==> config.mk <==
export PLATFORM = ihp-sg13g2
export DESIGN_NAME = mem_bus_bridge
export DESIGN_NICKNAME = d
export VERILOG_FILES = /design/src/rtl/mem_bridge_pkg.sv /design/src/rtl/bridge_byte_merge.sv /design/src/rtl/mem_bus_bridge.sv
export SDC_FILE = /design/constraint.sdc
export NUM_CORES = 1
export LEC_CHECK = 0
export BUFFER_PORTS_ARGS = -buffer_cell sg13g2_buf_2
export CAP_MARGIN = 5
export CORE_ASPECT_RATIO = 1.5
export CORE_MARGIN = 24
export CORE_UTILIZATION = 40
export CTS_CLUSTER_SIZE = 8
export DETAILED_ROUTE_END_ITERATION = 12
export GPL_TIMING_DRIVEN = 0
export PLACE_DENSITY = 0.84
export SYNTH_ARGS = -nofsm -noshare
export SYNTH_HDL_FRONTEND = slang
export SYNTH_SLANG_ARGS = --single-unit
==> constraint.sdc <==
create_clock -name clk -period 1.3 [get_ports clk]
set_input_delay 0.13 -clock clk [delete_from_list [all_inputs] [get_ports clk]]
set_output_delay 0.13 -clock clk [all_outputs]
set_load 0.1 [all_outputs]
==> src/rtl/mem_bridge_pkg.sv <==
// Shared types and helpers for the CPU-to-RAM bus bridge.
package mem_bridge_pkg;
  localparam int BYTE_LANES = 4;
  localparam int DATA_W     = 32;

  typedef enum logic [1:0] {IDLE, RD_WAIT, RMW_MERGE} state_t;

  function automatic logic be_full(input logic [BYTE_LANES-1:0] be);
    return &be;
  endfunction
endpackage

==> src/rtl/bridge_byte_merge.sv <==
// Combinational byte-lane merge: lanes with be set take the new word, others keep the old.
module bridge_byte_merge
  import mem_bridge_pkg::*;
(
  input  logic [DATA_W-1:0]     old_word,
  input  logic [DATA_W-1:0]     new_word,
  input  logic [BYTE_LANES-1:0] be,
  output logic [DATA_W-1:0]     merged
);
  for (genvar i = 0; i < BYTE_LANES; i++) begin : g_lane
    assign merged[8*i +: 8] = be[i] ? new_word[8*i +: 8] : old_word[8*i +: 8];
  end
endmodule

==> src/rtl/mem_bus_bridge.sv <==
// Byte-addressed waitrequest bus to word-addressed RAM bridge with read-modify-write.
// Optional address range check and sticky err flag under `BRIDGE_RANGE_CHECK_EN.
module mem_bus_bridge
  import mem_bridge_pkg::*;
#(
  parameter logic [31:0] ADDR_BASE   = 32'h0000_0000,
  parameter int          WORD_ADDR_W = 12
) (
  input  logic                   clk,
  input  logic                   rst_n,
  input  logic [31:0]            address,
  input  logic                   read,
  input  logic                   write,
  input  logic [DATA_W-1:0]      writedata,
  input  logic [BYTE_LANES-1:0]  byteenable,
  output logic                   waitrequest,
  output logic [DATA_W-1:0]      readdata,
  output logic                   err,
  output logic [WORD_ADDR_W-1:0] ram_address,
  output logic                   ram_read,
  output logic                   ram_write,
  output logic [DATA_W-1:0]      ram_writedata,
  input  logic [DATA_W-1:0]      ram_readdata
);
  state_t            state, next;
  logic [DATA_W-1:0] readdata_q, merged;
  logic [31:0]       offset;
  logic              in_range, oor, complete, rd_done, rd_c, wr_c;

  assign offset      = address - ADDR_BASE;
  assign ram_address = WORD_ADDR_W'(offset >> 2);

`ifdef BRIDGE_RANGE_CHECK_EN
  logic [32:0] limit;
  logic        err_q;
  assign limit    = {1'b0, ADDR_BASE} + (33'd4 << WORD_ADDR_W);
  assign in_range = (address >= ADDR_BASE) && ({1'b0, address} < limit);
  assign err      = err_q;
  always_ff @(posedge clk or negedge rst_n) begin
    if (!rst_n)   err_q <= 1'b0;
    else if (oor) err_q <= 1'b1;
  end
`else
  assign in_range = 1'b1;
  assign err      = 1'b0;
`endif

  bridge_byte_merge u_merge (
    .old_word (ram_readdata),
    .new_word (writedata),
    .be       (byteenable),
    .merged   (merged)
  );

  always_comb begin
    next     = state;
    rd_c     = 1'b0;
    wr_c     = 1'b0;
    complete = 1'b0;
    rd_done  = 1'b0;
    oor      = 1'b0;
    case (state)
      IDLE: begin
        // write takes priority; a simultaneous read is ignored
        if (write) begin
          if (!in_range) begin
            oor      = 1'b1;
            complete = 1'b1;
          end else if (byteenable == '0) begin
            complete = 1'b1;
          end else if (be_full(byteenable)) begin
            wr_c     = 1'b1;
            complete = 1'b1;
          end else begin
            rd_c = 1'b1;
            next = RMW_MERGE;
          end
        end else if (read) begin
          if (!in_range) begin
            oor      = 1'b1;
            complete = 1'b1;
          end else begin
            rd_c = 1'b1;
            next = RD_WAIT;
          end
        end
      end
      RD_WAIT: begin
        next = IDLE;
        if (read) begin
          rd_done  = 1'b1;
          complete = 1'b1;
        end
      end
      RMW_MERGE: begin
        next = IDLE;
        if (write) begin
          wr_c     = 1'b1;
          complete = 1'b1;
        end
      end
      default: next = IDLE;
    endcase
  end

  // strobes are forced quiet while reset is held, independent of state
  assign ram_read      = rst_n & rd_c;
  assign ram_write     = rst_n & wr_c;
  assign waitrequest   = ~rst_n | ((read | write) & ~complete);
  assign ram_writedata = (state == RMW_MERGE) ? merged : writedata;
  assign readdata      = (oor & ~write) ? '0 : (rd_done ? ram_readdata : readdata_q);

  always_ff @(posedge clk or negedge rst_n) begin
    if (!rst_n) begin
      state      <= IDLE;
      readdata_q <= '0;
    end else begin
      state <= next;
      if (rd_done) readdata_q <= ram_readdata;
    end
  end
endmodule

==> results of run 1 <==
## cell families after synthesis
kind of cell / count (synthesis) / share of synthesized area [%]
AO/OA/AOI/OAI: 4 / 1.13
buffers and inverters: 19 / 4.92
flip-flops: 34 / 51.9
multiplexers: 64 / 36.2
other: 1 / 0.226
AND/OR/NAND/NOR: 17 / 5.60
## state kept, by name (all words and copies together), names as in the netlist
| name | cells |
|---|---|
| state | 2 |
| readdata_q | 32 |
## cell usage after synthesis
| cell type | n | area share (%) |
|---|---|---|
| a21oi_1 | 3 | 0.85 |
| and2_1 | 1 | 0.28 |
| and3_1 | 1 | 0.40 |
| buf_1 | 13 | 2.9 |
| buf_2 | 1 | 0.28 |
| buf_4 | 3 | 1.4 |
| dfrbpq_1 | 34 | 52 |
| inv_1 | 2 | 0.34 |
| mux2_1 | 64 | 36 |
| nand2_1 | 1 | 0.23 |
| nand2b_2 | 1 | 0.45 |
| nand3_1 | 1 | 0.28 |
| nand3b_1 | 1 | 0.40 |
| nand4_1 | 2 | 0.68 |
| nor2_1 | 1 | 0.23 |
| nor2_2 | 4 | 1.4 |
| nor2b_1 | 2 | 0.57 |
| o21ai_1 | 1 | 0.28 |
| or2_1 | 1 | 0.28 |
| or4_1 | 1 | 0.45 |
| tielo | 1 | 0.23 |
## final cells by class
| cell class | instances | area (µm²) | area share (%) |
|---|---|---|---|
| multi-input combinational | 85 | 1380 | 24.6 |
| timing repair buffer | 171 | 2180 | 39.0 |
| buffer | 17 | 189 | 3.37 |
| clock inverter | 6 | 32.7 | 0.583 |
| inverter | 2 | 10.9 | 0.194 |
| clock buffer | 9 | 131 | 2.33 |
| sequential | 34 | 1670 | 29.8 |
| tie | 1 | 7.26 | 0.130 |
## where the power goes
group          switching, µW  total [µW]  internal, µW
combinational           1830        2730           901
sequential              57.7        1880          1820
clock                    249         516           267
## through the flow
stage	hold WS [ns]	setup WS, ns	std cells	area [µm²]
finish	0.0960	0.0267	325	5600
global route	0.0800	-0.0400	325	5600
CTS	0.0821	0.00184	320	5170
detailed placement	0.310	-0.0239	298	4630
global placement	0.309	0.107	289	4570
floorplan	0.220	0.0476	139	3210
## cells in the final DEF, fill, tap and decap left out
| master | count |
|---|---|
| a21oi_1 | 3 |
| and2_1 | 1 |
| and3_1 | 1 |
| buf_1 | 25 |
| buf_16 | 1 |
| buf_2 | 95 |
| buf_4 | 42 |
| buf_8 | 34 |
| dfrbpq_1 | 32 |
| dfrbpq_2 | 2 |
| inv_1 | 8 |
| mux2_1 | 64 |
| nand2_1 | 1 |
| nand2b_2 | 1 |
| nand3_1 | 1 |
| nand3b_1 | 1 |
| nand4_1 | 2 |
| nor2_1 | 1 |
| nor2_2 | 4 |
| nor2b_1 | 2 |
| o21ai_1 | 1 |
| or2_1 | 1 |
| or4_1 | 1 |
| tielo | 1 |
## worst paths after layout
kind / cells after the start / start / endpoint
max reg2reg: 7 / state[1] / readdata_q[10]
min reg2reg: 1 / readdata_q[2] / readdata_q[2]
min: 2 / read / state[0]
min in group asynchronous: 2 / rst_n / state[0]
max in group asynchronous: 3 / rst_n / readdata_q[24]
max: 6 / state[1] / readdata[10]
## per-layer routing
metal	wire length (µm)	share of wire [%]	GRT usage (%)
Metal4	45	0.40	0
Metal3	4700	42	11.3
Metal2	6470	58	20.1
Metal5	0	0	0
## worst reg2reg max path: stages, from the launching register on
cell      delay (ns)
dfrbpq_2        0.19
nand3b_1        0.14
buf_8           0.12
buf_8           0.08
buf_8           0.08
mux2_1          0.17
buf_1           0.08
buf_1           0.06
## what timing repair did
action / 4_1_cts / 5_1_grt
pin swaps: 4 / 0
setup buffers: 7 / 5
cloned: 0 / 0
setup endpoints to repair: 57 / 63
gates resized for setup: 44 / 56
==> metrics.csv, run 1 <==
metric,value,unit
syn_area_per_cell,23.1,µm²
Worst-Skew Late Latency,0.22,ns
Area Overhead vs Synth,74.5,%
layout cell share with drive strength beyond 1,55.1,%
# Taps,0,
GP Congestion,0.621,
max-fanout violation count,0,
Antenna Nets Post-Route,0,
Post-Syn Area,3210,µm²
fin nets,425,
Root Driver,buf_4,
Worst Clk Skew,0.00283,ns
CP Launch Type,flip-flop,
maximum ir drop on the vdd rail,0.0118,V
cell area power density,916,nW/µm²
CTS hold repair buffers,0,
CP Capture Type,output pin,
cell repeated most along the worst path,buf_8,
largest net degree at the start of global routing,9,
Num CTS Buffers,9,
Final Power,5120,µW
"Max FO, Critical Path",8,
Top Ports,184,
leakage,0.195,µW
IO buf count,150,
status,finished clean,
"Core Util, Final",72.5,%
die area,19100,µm²
CTS tree,done,
Die W,121,µm
max-slew violation count,0,
Avg WL per Cell,34.5,µm
Vias/cell,5.10,
maximum buffer depth of the clock tree,2,
max_cap viols,0,
CP max stage delay,0.19,ns
drt total wl,11200,µm
slew margin rel.,90.3,%
HPWL after DPL,9170,µm
"Arr. time, crit path",1.14,ns
CORE AREA,7720,µm²
die extent in y,158,µm
First-pass DRT Iterations,4,
Fin. Hold Viols,0,
total negative setup slack,0,ns
Hold Path Class,in2reg,
initial core utilization,41.5,%
crit-path cells,nand3b_1 > buf_8 > buf_8 > buf_8 > mux2_1 > buf_8,
CP max-delay cell,dfrbpq_2,
critical path type,reg2out,
worst-margin pin slew,0.242,ns
Synth Register Bits,34,
clock-pin slew on the worst setup and hold paths,0.04,ns
Period minus WS final,1.27,ns
# rows,28,
final period utilization,97.9,%
first-pass GRT wire length,14800,µm
# setup viols final,0,
initial antenna violation count,0,
# fillers,326,
flop2flop setup slack,0.26,ns
All-Layer GR Usage,7.58,%
synth warn,1,
register area share after synthesis,51.9,%
H-tree depth,3,
# diodes,0,
via count,1659,
Netlist cell types,21,
post-synthesis cell count,139,
global route total overflow,0,
number of remaining DRC errors,0,
initial drt markers,70,
RSZ-0062 raised after global routing,true,
# clock sinks,34,
fmax,785,MHz
cell family with most CP delay,buffers and inverters,
CP bufs+invs,4,
CP required,1.17,ns
vias in the first global route,1802,
Syn Nets,243,
(Power assumes the default switching activity.)
==> run 2, diff against run 1 <==
--- a/config.mk
+++ b/config.mk
@@ -9,11 +9,11 @@
 export CAP_MARGIN = 5
 export CORE_ASPECT_RATIO = 1.5
 export CORE_MARGIN = 24
-export CORE_UTILIZATION = 40
+export CORE_UTILIZATION = 39
 export CTS_CLUSTER_SIZE = 8
 export DETAILED_ROUTE_END_ITERATION = 12
 export GPL_TIMING_DRIVEN = 0
-export PLACE_DENSITY = 0.84
+export PLACE_DENSITY = 0.82
 export SYNTH_ARGS = -nofsm -noshare
 export SYNTH_HDL_FRONTEND = slang
 export SYNTH_SLANG_ARGS = --single-unit
==> constraint.sdc (replaced) <==
create_clock -name clk -period 1.4 [get_ports clk]
set_input_delay 0.14 -clock clk [delete_from_list [all_inputs] [get_ports clk]]
set_output_delay 0.14 -clock clk [all_outputs]
set_load 0.1 [all_outputs]
==> run 2 against run 1 <==
Global-route usage down 0.19 points; utilization down 4.9 points; sequential cell count unchanged; first-iteration DRC count up 26%; design area down 5.5%; wire length down 3.4%; via count down 2.1%; hold slack worse by 0.0048 ns.
==> metrics.csv, run 2 (synthesis results as in run 1) <==
metric,value,unit,change
initial antenna violation count,0,,unchanged
Hold Path Class,in2reg,,
fmax,763,MHz,
slew margin rel.,90.5,%,+0.18 points
worst-margin pin slew,0.238,ns,-0.00447 ns
RSZ-0062 raised after global routing,false,,
# setup viols final,0,,unchanged
final cell count without fillers,318,,-2.2%
die extent in y,159,µm,+0.88%
Vias/cell,5.11,,about the same
Worst Setup SP,state[1],,
RR Startpoint,state[1],,
"Max FO, Critical Path",8,,unchanged
HPWL after DPL,9060,µm,-1.1%
# fillers,351,,+7.7%
flop2flop setup slack,0.40,ns,+0.14 ns
Largest regs,"readdata_q: 32 flops, state: 2 flops",,
status,finished clean,,
Reg2Reg Depth,6,,-1
"most common cell after layout, fill and taps aside",buf_2,,
Fin. Hold Viols,0,,unchanged
max reg flops,32,,unchanged
Top Ports,184,,unchanged
CTS hold repair buffers,0,,unchanged
clock-pin slew on the worst setup and hold paths,0.04,ns,about the same
Avg WL per Cell,34.1,µm,-1.2%
H-tree depth,3,,unchanged
Period minus WS final,1.31,ns,
Area Overhead vs Synth,64.8,%,
register area,1670,µm²,-0.11%
CP Launch Type,flip-flop,,
Metal2 wire length,6000,µm,-7.3%
# rows,28,,unchanged
CORE AREA,7820,µm²,+1.3%
Worst Setup EP,readdata[20],,
final period utilization,93.6,%,
maximum ir drop on the vdd rail,0.00604,V,-49%
max_cap viols,0,,unchanged
via count,1624,,-2.1%
max-fanout violation count,0,,unchanged
max-slew violation count,0,,unchanged
GP Congestion,0.587,,-5.5%
IO buf count,150,,unchanged
vias in the first global route,1816,,+0.78%
Metal3 WL,4760,µm,+1.1%
Metal4 WL post-DR,84,µm,+87%
largest net degree at the start of global routing,9,,unchanged
cell area power density,887,nW/µm²,-3.1%
First-pass DRT Iterations,4,,unchanged
leakage,0.215,µW,+11%
"Arr. time, crit path",1.17,ns,+0.03 ns
initial drt markers,88,,+26%
placed insts,298,,unchanged
Root Driver,buf_4,,
# diodes,0,,unchanged
layout cell share with drive strength beyond 1,55.7,%,+0.58 points
"commonest cells after routing, fill and taps aside","126 x buf_2, 63 x mux2_1, 33 x dfrbpq_1, 29 x buf_8, 20 x buf_1",,
area of the multi-input gates,1380,µm²,+0.13%
global route total overflow,0,,unchanged
fin nets,418,,-1.6%
CP required,1.26,ns,+0.09 ns
Num CTS Buffers,9,,unchanged
number of remaining DRC errors,0,,unchanged
critical path type,reg2out,,
# Taps,0,,unchanged
first-pass GRT wire length,14700,µm,-0.34%
Antenna Nets Post-Route,0,,unchanged
maximum buffer depth of the clock tree,2,,unchanged
CTS tree,done,,
total negative setup slack,0,ns,unchanged
Die W,122,µm,+0.77%
Worst Clk Skew,0.00404,ns,+0.00121 ns
drt total wl,10800,µm,-3.4%
r2r endpoint,readdata_q[5],,
die area,19400,µm²,+1.7%
initial core utilization,41.0,%,-0.54 points
Worst-Skew Late Latency,0.22,ns,about the same
All-Layer GR Usage,7.39,%,-0.19 points
# clock sinks,34,,unchanged
most flop-heavy register,readdata_q,,
CP Capture Type,output pin,,
[run 2: cell count changes in the layout (fill, tap and decap cells not counted), sizes merged]
cell,change
buf,-7
[run 2: area by class of cell]
cell class | instances | area share (%)
repair buffers | 164 | 35.9
tie cells | 1 | 0.137
flip-flops and latches | 34 | 31.5
plain buffers | 17 | 3.05
multi-input cells | 85 | 26.1
clock buffers | 9 | 2.47
inverters | 2 | 0.206
clock inverters | 6 | 0.618
[run 2: what timing repair did]
item                                    4_1_cts  5_1_grt
endpoints found under the setup margin       32       48
setup buffers                                 1        4
pin swaps                                     1        4
gates resized for setup                      32       26
[run 2: worst min path at each step]
| stage | depth (start not counted) | start | end | slack (ns) |
|---|---|---|---|---|
| floorplan | 1 | read | state[0] | 0.23 |
| global placement | 1 | readdata_q[4] | readdata_q[4] | 0.31 |
| detailed placement | 1 | readdata_q[5] | readdata_q[5] | 0.31 |
| CTS | 2 | read | state[0] | 0.08 |
| global route | 2 | read | state[0] | 0.07 |
| finish | 2 | read | state[0] | 0.09 |
[run 2: per-layer routing]
metal,part of all wire (%),global-route usage [%],up-vias
Metal5,0,0,-
Metal4,0.77,0,0
Metal3,44,11.6,16
Metal2,55,18.6,742
Metal1,-,-,866
[run 2: report_power, final]
part	internal [µW]	switching, µW
clock	248	235
combinational	774	1690
sequential	1690	48.4
total	2710	1970
[run 2: metrics by stage]
stage / area [µm²] / hold WS, ns / worst slack [ns] / utilization (%) / power, µW
global route: 5290 / 0.0735 / 0.00235 / 67.6 / 4840
detailed placement: 4630 / 0.311 / 0.0677 / 59.2 / 3860
global placement: 4570 / 0.310 / 0.182 / 58.4 / 3830
floorplan: 3210 / 0.230 / 0.138 / - / 3400
finish: 5290 / 0.0912 / 0.0890 / 67.6 / 4690
CTS: 4990 / 0.0826 / 0.000390 / 63.8 / 4470
[run 2: critical path, cell delays in order (launching register included)]
cell	delay (ns)
dfrbpq_1	0.20
nand3b_1	0.15
buf_8	0.12
buf_4	0.08
buf_8	0.09
mux2_1	0.14
buf_4	0.17
==> run 3, diff against run 2 <==
--- a/config.mk
+++ b/config.mk
@@ -13,6 +13,7 @@
 export CTS_CLUSTER_SIZE = 8
 export DETAILED_ROUTE_END_ITERATION = 12
 export GPL_TIMING_DRIVEN = 0
+export HOLD_SLACK_MARGIN = 0.15
 export PLACE_DENSITY = 0.82
 export SYNTH_ARGS = -nofsm -noshare
 export SYNTH_HDL_FRONTEND = slang
==> run 3 against run 2 <==
First-iteration DRC count increased by 36%; sequential share of layout area shrank 3.0 points; die area is the same; clock power is essentially flat; maximum frequency is 0.61% lower; final cell count is 11% higher; combinational power rose by 4%; sequential power is essentially flat.
==> metrics.csv, run 3 (synthesis results as in run 1) <==
metric,value,unit,change
global route total overflow,0,,unchanged
placed inst area,4630,µm²,unchanged
slew margin rel.,90.4,%,-0.10 points
Worst-Skew Late Latency,0.23,ns,about the same
Vias/cell,5.35,,+4.8%
max_cap viols,0,,unchanged
initial drt markers,120,,+36%
# clock sinks,34,,unchanged
# setup viols final,0,,unchanged
fin nets,453,,+8.4%
"Max FO, Critical Path",8,,unchanged
status,finished clean,,
Avg WL per Cell,34.9,µm,+2.4%
max-fanout violation count,0,,unchanged
initial antenna violation count,0,,unchanged
cell area power density,819,nW/µm²,-7.6%
CP Launch Type,flip-flop,,
largest net degree at the start of global routing,9,,unchanged
# rows,28,,unchanged
die extent in y,159,µm,unchanged
"most common cell after layout, fill and taps aside",buf_2,,
drt total wl,12300,µm,+14%
CORE AREA,7820,µm²,unchanged
CP Capture Type,output pin,,
Worst Clk Skew,0.00498,ns,+0.000942 ns
total negative setup slack,0,ns,unchanged
final period utilization,94.2,%,+0.57 points
HPWL after DPL,9060,µm,unchanged
critical path type,reg2out,,
number of remaining DRC errors,0,,unchanged
max-slew violation count,0,,unchanged
worst-margin pin slew,0.240,ns,+0.00262 ns
"commonest cells after routing, fill and taps aside","126 x buf_2, 62 x mux2_1, 33 x dlygate4sd3_1, 33 x dfrbpq_1, 29 x buf_8",,
Largest regs,"readdata_q: 32 flops, state: 2 flops",,
All-Layer GR Usage,8.41,%,+1.0 points
Top Ports,184,,unchanged
initial core utilization,41.0,%,unchanged
Metal4 WL post-DR,172,µm,+100%
max reg flops,32,,unchanged
clock-pin slew on the worst setup and hold paths,0.04,ns,about the same
via count,1890,,+16%
Final Cell Area,5840,µm²,+11%
GP Congestion,0.587,,unchanged
most flop-heavy register,readdata_q,,
register area,1670,µm²,unchanged
Die W,122,µm,unchanged
fmax,758,MHz,-0.61%
Hold Path Class,in2reg,,
# fillers,287,,-18%
Root Driver,buf_4,,
"Arr. time, crit path",1.18,ns,about the same
maximum ir drop on the vdd rail,0.00629,V,+4.2%
Fin. Hold Viols,0,,unchanged
CTS tree,done,,
area of the multi-input gates,1380,µm²,+0.13%
Num CTS Buffers,9,,unchanged
layout cell share with drive strength beyond 1,50.4,%,-5.2 points
Metal3 WL,5050,µm,+6.2%
first-pass GRT wire length,16800,µm,+14%
# diodes,0,,unchanged
CP required,1.26,ns,about the same
leakage,0.198,µW,-7.9%
First-pass DRT Iterations,4,,unchanged
Metal2 wire length,7090,µm,+18%
Area Overhead vs Synth,82.1,%,
maximum buffer depth of the clock tree,2,,unchanged
Antenna Nets Post-Route,0,,unchanged
vias in the first global route,1946,,+7.2%
IO buf count,150,,unchanged
Period minus WS final,1.32,ns,+0.00804 ns
# Taps,0,,unchanged
H-tree depth,3,,unchanged
die area,19400,µm²,unchanged
==> run 3: changes by cell type in the layout (fill, tap and decap cells not counted), sizes merged <==
| cell | previous run | this run |
|---|---|---|
| buf | 190 | 192 |
| dlygate4sd3 | 0 | 33 |
==> run 3: critical path, cell delays in order (launching register included) <==
cell and delay (ns):
dfrbpq_1 0.20, nand3b_1 0.15, buf_8 0.12, buf_4 0.08, buf_4 0.10, mux2_1 0.18
buf_8 0.13
==> run 3: layout make-up <==
type | count | share of cell area (%)
timing repair buffer | 199 | 42.0
sequential | 34 | 28.5
multi-input combinational | 85 | 23.6
buffer | 17 | 2.76
clock buffer | 9 | 2.24
clock inverter | 6 | 0.559
inverter | 2 | 0.186
tie | 1 | 0.124
==> run 3: per-stage QoR <==
| step | hold WS, ns | worst slack (ns) | total power (µW) | util, % | cells |
|---|---|---|---|---|---|
| CTS | 0.164 | 0.000375 | 4530 | 70.6 | 347 |
| global placement | 0.310 | 0.182 | 3830 | 58.4 | 289 |
| finish | 0.181 | 0.0809 | 4790 | 74.7 | 353 |
| global route | 0.155 | -0.000243 | 4930 | 74.7 | 353 |
| detailed placement | 0.311 | 0.0677 | 3860 | 59.2 | 298 |
| floorplan | 0.230 | 0.138 | 3400 | - | 139 |
==> run 3: power by group <==
group          total [µW]  switching, µW  internal [µW]
logic                2560           1720            833
registers            1740           51.4           1690
clock network         486            237            248
total                4790           2010           2770
==> run 3: worst paths after layout <==
kind | from | to | slack (ns) | cells after the start
min reg2reg | readdata_q[17] | readdata_q[17] | 0.33 | 1
max in group asynchronous | rst_n | readdata_q[25] | 0.76 | 3
min | ram_readdata[14] | readdata_q[14] | 0.18 | 2
min in group asynchronous | rst_n | readdata_q[9] | 0.26 | 2
max | state[1] | readdata[14] | 0.08 | 6
max reg2reg | state[1] | readdata_q[5] | 0.39 | 6
==> run 3: timing repair <==
action                                 4_1_cts  5_1_grt
endpoints found under the hold margin       32        0
hold buffers                                33        0
setup endpoints to repair                   32       48
pin swaps                                    1        4
gates resized for setup                     32       27
setup buffers                                1        6
gates cloned                                 0        0
==> run 3: routing by layer <==
layer,up-vias,part of all wire [%],GRT usage [%]
Metal1,935,-,-
Metal5,-,0.049,0
Metal3,48,41,11.9
Metal2,905,58,22.7
Metal4,2,1.4,0
